--- src/rtl/hq_norm_selector.sv ---
// hq_norm_selector: finds the codebook index q whose 4x2 Hq matrix has the largest sum |Hq(i,j)|^2.
// Define HQ_SEL_METRIC_OUT_EN to drive the per-matrix metric_* outputs (tied to 0 otherwise).
module hq_norm_selector #(
  parameter int unsigned N         = 16,
  parameter int unsigned ACC_WIDTH = 36
) (
  input  logic                 clk_i,
  input  logic                 rst_ni,
  input  logic                 start_i,
  input  logic                 hq_valid_i,
  input  logic signed [N-1:0]  hq_r_i,
  input  logic signed [N-1:0]  hq_i_i,
  input  logic                 hq_matrix_done_i,
  input  logic                 hq_all_done_i,
  output logic                 busy_o,
  output logic                 sel_valid_o,
  output logic [3:0]           best_q_o,
  output logic [ACC_WIDTH-1:0] best_metric_o,
  output logic                 frame_err_o,
  output logic                 metric_valid_o,
  output logic [3:0]           metric_q_o,
  output logic [ACC_WIDTH-1:0] metric_o
);

  localparam int unsigned MagW = 2 * N + 1;

  typedef enum logic [1:0] {StIdle, StCollect, StFlush, StDone} state_e;

  state_e               state_q, state_d;
  logic [2:0]           elem_cnt_q, elem_cnt_d;
  logic [4:0]           q_cnt_q, q_cnt_d;
  logic                 s1_vld_q, s1_vld_d;
  logic                 s1_first_q, s1_first_d;
  logic                 s1_last_q, s1_last_d;
  logic [3:0]           s1_idx_q, s1_idx_d;
  logic [MagW-1:0]      s1_mag_q, s1_mag_d;
  logic [ACC_WIDTH-1:0] acc_q, acc_d;
  logic                 s2_last_q, s2_last_d;
  logic [3:0]           s2_idx_q, s2_idx_d;
  logic [3:0]           best_q_q, best_q_d;
  logic [ACC_WIDTH-1:0] best_metric_q, best_metric_d;
  logic                 frame_err_q, frame_err_d;
  logic                 sel_valid_q, sel_valid_d;

  logic signed [2*N-1:0] r_ext, i_ext, prod_r, prod_i;
  logic [ACC_WIDTH-1:0]  mag_ext;
  logic                  accept, wrap, last_wrap, clear;

  assign r_ext   = $signed({{N{hq_r_i[N-1]}}, hq_r_i});
  assign i_ext   = $signed({{N{hq_i_i[N-1]}}, hq_i_i});
  assign prod_r  = r_ext * r_ext;
  assign prod_i  = i_ext * i_ext;
  assign mag_ext = {{(ACC_WIDTH - MagW){1'b0}}, s1_mag_q};

  always_comb begin
    state_d       = state_q;
    elem_cnt_d    = elem_cnt_q;
    q_cnt_d       = q_cnt_q;
    acc_d         = acc_q;
    best_q_d      = best_q_q;
    best_metric_d = best_metric_q;
    frame_err_d   = frame_err_q;
    sel_valid_d   = 1'b0;
    clear         = 1'b0;

    accept    = (state_q == StCollect) && hq_valid_i;
    wrap      = accept && (elem_cnt_q == 3'd7);
    last_wrap = wrap && (q_cnt_q == 5'd15);

    // Stage 1: squared magnitude, tagged with framing position taken from our own counters
    s1_vld_d   = accept;
    s1_first_d = (elem_cnt_q == 3'd0);
    s1_last_d  = (elem_cnt_q == 3'd7);
    s1_idx_d   = q_cnt_q[3:0];
    s1_mag_d   = {1'b0, prod_r} + {1'b0, prod_i};

    unique case (state_q)
      StIdle: begin
        if (start_i) begin
          state_d = StCollect;
          clear   = 1'b1;
        end
      end
      StCollect: begin
        if (accept) begin
          elem_cnt_d = elem_cnt_q + 3'd1;
          if (hq_matrix_done_i != (elem_cnt_q == 3'd7)) frame_err_d = 1'b1;
          if (wrap) q_cnt_d = q_cnt_q + 5'd1;
          if (last_wrap) state_d = StFlush;
        end
        // The matrix completing in this cycle already counts towards the 16
        if (hq_all_done_i && !last_wrap) frame_err_d = 1'b1;
      end
      StFlush: begin
        if (hq_valid_i) frame_err_d = 1'b1;
        if (!s1_vld_q) begin
          state_d     = StDone;
          sel_valid_d = 1'b1;
        end
      end
      StDone: begin
        if (hq_valid_i) frame_err_d = 1'b1;
        if (!start_i) state_d = StIdle;
      end
      default: state_d = StIdle;
    endcase

    // Stage 2: accumulate; stage 3: compare on the matrix's final sum
    s2_last_d = s1_vld_q && s1_last_q;
    s2_idx_d  = s1_idx_q;
    if (s1_vld_q) acc_d = s1_first_q ? mag_ext : acc_q + mag_ext;
    if (s2_last_q && ((s2_idx_q == 4'd0) || (acc_q > best_metric_q))) begin
      best_q_d      = s2_idx_q;
      best_metric_d = acc_q;
    end

    if (clear) begin
      elem_cnt_d    = '0;
      q_cnt_d       = '0;
      acc_d         = '0;
      best_q_d      = '0;
      best_metric_d = '0;
      frame_err_d   = 1'b0;
    end
  end

  always_ff @(posedge clk_i or negedge rst_ni) begin
    if (!rst_ni) begin
      state_q       <= StIdle;
      elem_cnt_q    <= '0;
      q_cnt_q       <= '0;
      s1_vld_q      <= 1'b0;
      s1_first_q    <= 1'b0;
      s1_last_q     <= 1'b0;
      s1_idx_q      <= '0;
      s1_mag_q      <= '0;
      acc_q         <= '0;
      s2_last_q     <= 1'b0;
      s2_idx_q      <= '0;
      best_q_q      <= '0;
      best_metric_q <= '0;
      frame_err_q   <= 1'b0;
      sel_valid_q   <= 1'b0;
    end else begin
      state_q       <= state_d;
      elem_cnt_q    <= elem_cnt_d;
      q_cnt_q       <= q_cnt_d;
      s1_vld_q      <= s1_vld_d;
      s1_first_q    <= s1_first_d;
      s1_last_q     <= s1_last_d;
      s1_idx_q      <= s1_idx_d;
      s1_mag_q      <= s1_mag_d;
      acc_q         <= acc_d;
      s2_last_q     <= s2_last_d;
      s2_idx_q      <= s2_idx_d;
      best_q_q      <= best_q_d;
      best_metric_q <= best_metric_d;
      frame_err_q   <= frame_err_d;
      sel_valid_q   <= sel_valid_d;
    end
  end

  assign busy_o        = (state_q == StCollect) || (state_q == StFlush);
  assign sel_valid_o   = sel_valid_q;
  assign best_q_o      = best_q_q;
  assign best_metric_o = best_metric_q;
  assign frame_err_o   = frame_err_q;

`ifdef HQ_SEL_METRIC_OUT_EN
  logic                 met_valid_q;
  logic [3:0]           met_idx_q;
  logic [ACC_WIDTH-1:0] met_val_q;

  // Captures the completed sum in parallel with the accumulator update
  always_ff @(posedge clk_i or negedge rst_ni) begin
    if (!rst_ni) begin
      met_valid_q <= 1'b0;
      met_idx_q   <= '0;
      met_val_q   <= '0;
    end else begin
      met_valid_q <= s2_last_d;
      if (s2_last_d) begin
        met_idx_q <= s1_idx_q;
        met_val_q <= acc_d;
      end
    end
  end

  assign metric_valid_o = met_valid_q;
  assign metric_q_o     = met_idx_q;
  assign metric_o       = met_val_q;
`else
  assign metric_valid_o = 1'b0;
  assign metric_q_o     = '0;
  assign metric_o       = '0;
`endif

endmodule

--- config.mk ---
export PLATFORM = asap7
export DESIGN_NAME = hq_norm_selector
export DESIGN_NICKNAME = d
export VERILOG_FILES = /design/src/rtl/hq_norm_selector.sv
export SDC_FILE = /design/constraint.sdc
export NUM_CORES = 2
export LEC_CHECK = 0
export BUFFER_PORTS_ARGS = -buffer_cell BUFx4_ASAP7_75t_R
export CELL_PAD_IN_SITES_DETAIL_PLACEMENT = 0
export CELL_PAD_IN_SITES_GLOBAL_PLACEMENT = 1
export CORE_UTILIZATION = 51
export CORNER = TC
export DETAILED_ROUTE_END_ITERATION = 10
export GPL_ROUTABILITY_DRIVEN = 1
export PLACE_DENSITY_LB_ADDON = 0.1
export SKIP_CTS_REPAIR_TIMING = 1
export SYNTH_ARGS = -nofsm -noshare
export SYNTH_HDL_FRONTEND = slang
export SYNTH_SLANG_ARGS = --single-unit
--- constraint.sdc ---
# times in ps, capacitances in fF
create_clock -name clk_i -period 1430 [get_ports clk_i]
set_input_delay 143 -clock clk_i [delete_from_list [all_inputs] [get_ports clk_i]]
set_output_delay 143 -clock clk_i [all_outputs]
set_load 1 [all_outputs]
==> reports/summary.txt <==
fmax -> 848.5 MHz
worst-path fanout max -> 24
Detailed Place HPWL -> 6.524 mm
number of global-route vias before repair -> 26,147
Mapped Cells -> 3,404
final setup vio count -> 0
Total GRT Usage -> 0.1074
via count -> 26,979
critical path type -> in -> reg
synthesis-to-layout area growth -> 4.563%
cell row count -> 103
# placed instances -> 3,734
count of different cell masters after synthesis -> 46
footprint of the multi-input gates -> 306.7 µm²
Hold/Removal Path Class -> reg -> reg
Top Layer Used -> M5
largest net degree at the start of global routing -> 77
post-synthesis adder-cell area fraction -> 0.2369
largest family of logic cells by synthesized area -> adder cells
Final Critical Period -> 1179 ps
worst endpoint required time -> 1484 ps
Wirelength per Cell -> 2.099 µm
Mean Syn Cell Area -> 0.1179 µm²
fin area -> 419.6 µm²
crit path DAT -> 1233 ps
outcome -> finished clean
post-route setup TNS -> 0 ps
Top Family by Delay on Critical Path -> adder cells
total of max-cap violations -> 0
fraction of layout cells with a size suffix above 1 -> 0.3897
1st-pass router iterations -> 4
WL M4 -> 469 µm
Residual DRC -> 0
first-pass GRT wire length -> 12.82 mm
synthesized area -> 401.3 µm²
CTS Buffer Depth -> 2
Post-DRT Antenna Nets -> 0
Post-synth ARST share -> 1.000
Startpoint Class -> input pin
Slew Limit Fails -> 0
top_reg_cell synth -> DFFASRHQNx1
Cell Area, Placed -> 411.4 µm²
WL final -> 7.904 mm
Fillers -> 4,387
Synthesis Warnings -> 1
Fin Clk Skew -> 10.55 ps
register area -> 50.42 µm²
CP max stage cell -> FAx1
Final nets -> 3,872
PortBufs -> 80
FF+latch count, synth -> 133
share of the synthesized area in the top cell type -> 0.1724
die area -> 903.0 µm²
detailed-routing wirelength on M2 -> 2.825 mm
RSZ-0062 raised after global routing -> no
Root Driver -> BUFx8
xor and xnor fraction of the mapped netlist area -> 0.1824
Die Y -> 30.05 µm
R2R depth -> 22
Worst path most repeated cell -> FAx1
Post-Layout Cell Count -> 3,766
endpoint class of the critical path -> register
diode count -> 0
initial drt markers -> 471
largest cells by area after synthesis -> FAx1, DFFASRHQNx1, XNOR2x2, INVx1, AND2x2
Critical path buffers and inverters -> 4
clk slew on worst S/H paths -> 15 ps
Inserted Clock Buffers -> 17
cell taking the most area after synthesis -> FAx1
WL M3 -> 4.495 mm
post-synthesis compound-gate area fraction -> 0.1466
clock sinks -> 133
Worst Tran Pin Value -> 230.3 ps
CTS tree -> done
Max-Slew Margin vs Limit -> 0.2804
die width -> 30.05 µm
Crit path depth -> 25
count leader, synth -> INVx1
Seq/Total Area, Yosys -> 0.1256
depth of the worst hold-timing path -> 1
vias per cell -> 7.164
GRT overflow -> 0
slowest cell delay on critical path -> 146 ps
simple-gate area share of the yosys netlist -> 0.1984
core footprint -> 777.9 µm²
final hold viol count -> 0
CTS H-Tree Depth -> 4
commonest cells in the netlist -> INVx1, FAx1, AND2x2
initial core utilization -> 0.5158
period utilization -> 0.8242
IO Pins -> 122
Final Core Density -> 0.5394
clock latency at the later pin of the worst-skew pair -> 84 ps
gp weighted congestion -> 0.5775
[per-layer routing]
layer  vias up  global-route usage
M7           -                   0
M4         101             0.01243
M5           0             0.01427
M6           0                   0
M2       15928              0.2373
M1        9906                   -
M3        1044              0.2515
[per-stage QoR]
step / hold WS (ps) / setup WS [ps]
final: 47.08 / 251.4
after global routing: 46.91 / 206.3
after CTS: 46.95 / 253.1
after detailed placement: 47.45 / 175.8
after global placement: 46.81 / 193.3
after floorplan: 46.63 / 226.0
[path summary, 6_finish.rpt]
kind                        startpoint                 to  slack (ps)
hold reg to reg            s1_idx_q[3]        s2_idx_q[3]          47
max in group asynchronous       rst_ni   best_metric_o[6]        1216
setup / recovery             hq_i_i[4]       s1_mag_q[29]         251
setup reg to reg              acc_q[1]          acc_q[32]         632
min in group asynchronous       rst_ni  best_metric_o[17]          78
hold / removal             s1_idx_q[3]        s2_idx_q[3]          47
[state kept, by name, indices dropped and copies added (netlist names)]
| register | flops |
|---|---|
| s1_first_q | 1 |
| s1_last_q | 1 |
| s1_vld_q | 1 |
| best_q_o | 4 |
| q_cnt_q | 5 |
| s2_last_q | 1 |
| state_q | 2 |
| acc_q | 36 |
| best_metric_o | 36 |
| s1_idx_q | 4 |
| frame_err_o | 1 |
| sel_valid_o | 1 |
| s1_mag_q | 33 |
| s2_idx_q | 4 |
| elem_cnt_q | 3 |
[cells by family (layout without fill, tap and decap cells)]
group | count (synthesis) | after routing
compound gates | 508 | 508
xor+xnor | 456 | 456
fa+ha+maj | 536 | 536
buf+inv | 880 | 812
flops | 133 | 133
other cells | 2 | 174
simple gates | 889 | 889
[area by class of cell]
class,instances,share of cell area
tap,258,0.01793
inverter,692,0.07214
sequential,133,0.1202
tie,174,0.01814
multi-input combinational,2389,0.7309
clock buffer,18,0.01314
clock inverter,14,0.006359
timing repair buffer,88,0.02127
[layout by cell type, fill, tap and decap left out, types with 89 or more instances in the layout]
cell / count
AND2x2: 311
AND3x1: 89
AO21x1: 125
DFFASRHQNx1: 133
FAx1: 339
INVx1: 692
MAJx2: 197
NAND2x1: 207
NOR2x1: 102
OA211x2: 95
TIEHIx1: 133
XNOR2x2: 290
XOR2x2: 162
Power is left out: the tool's default activity adds up to more than one toggle a clock period on the data nets, which glitch-free logic cannot reach.
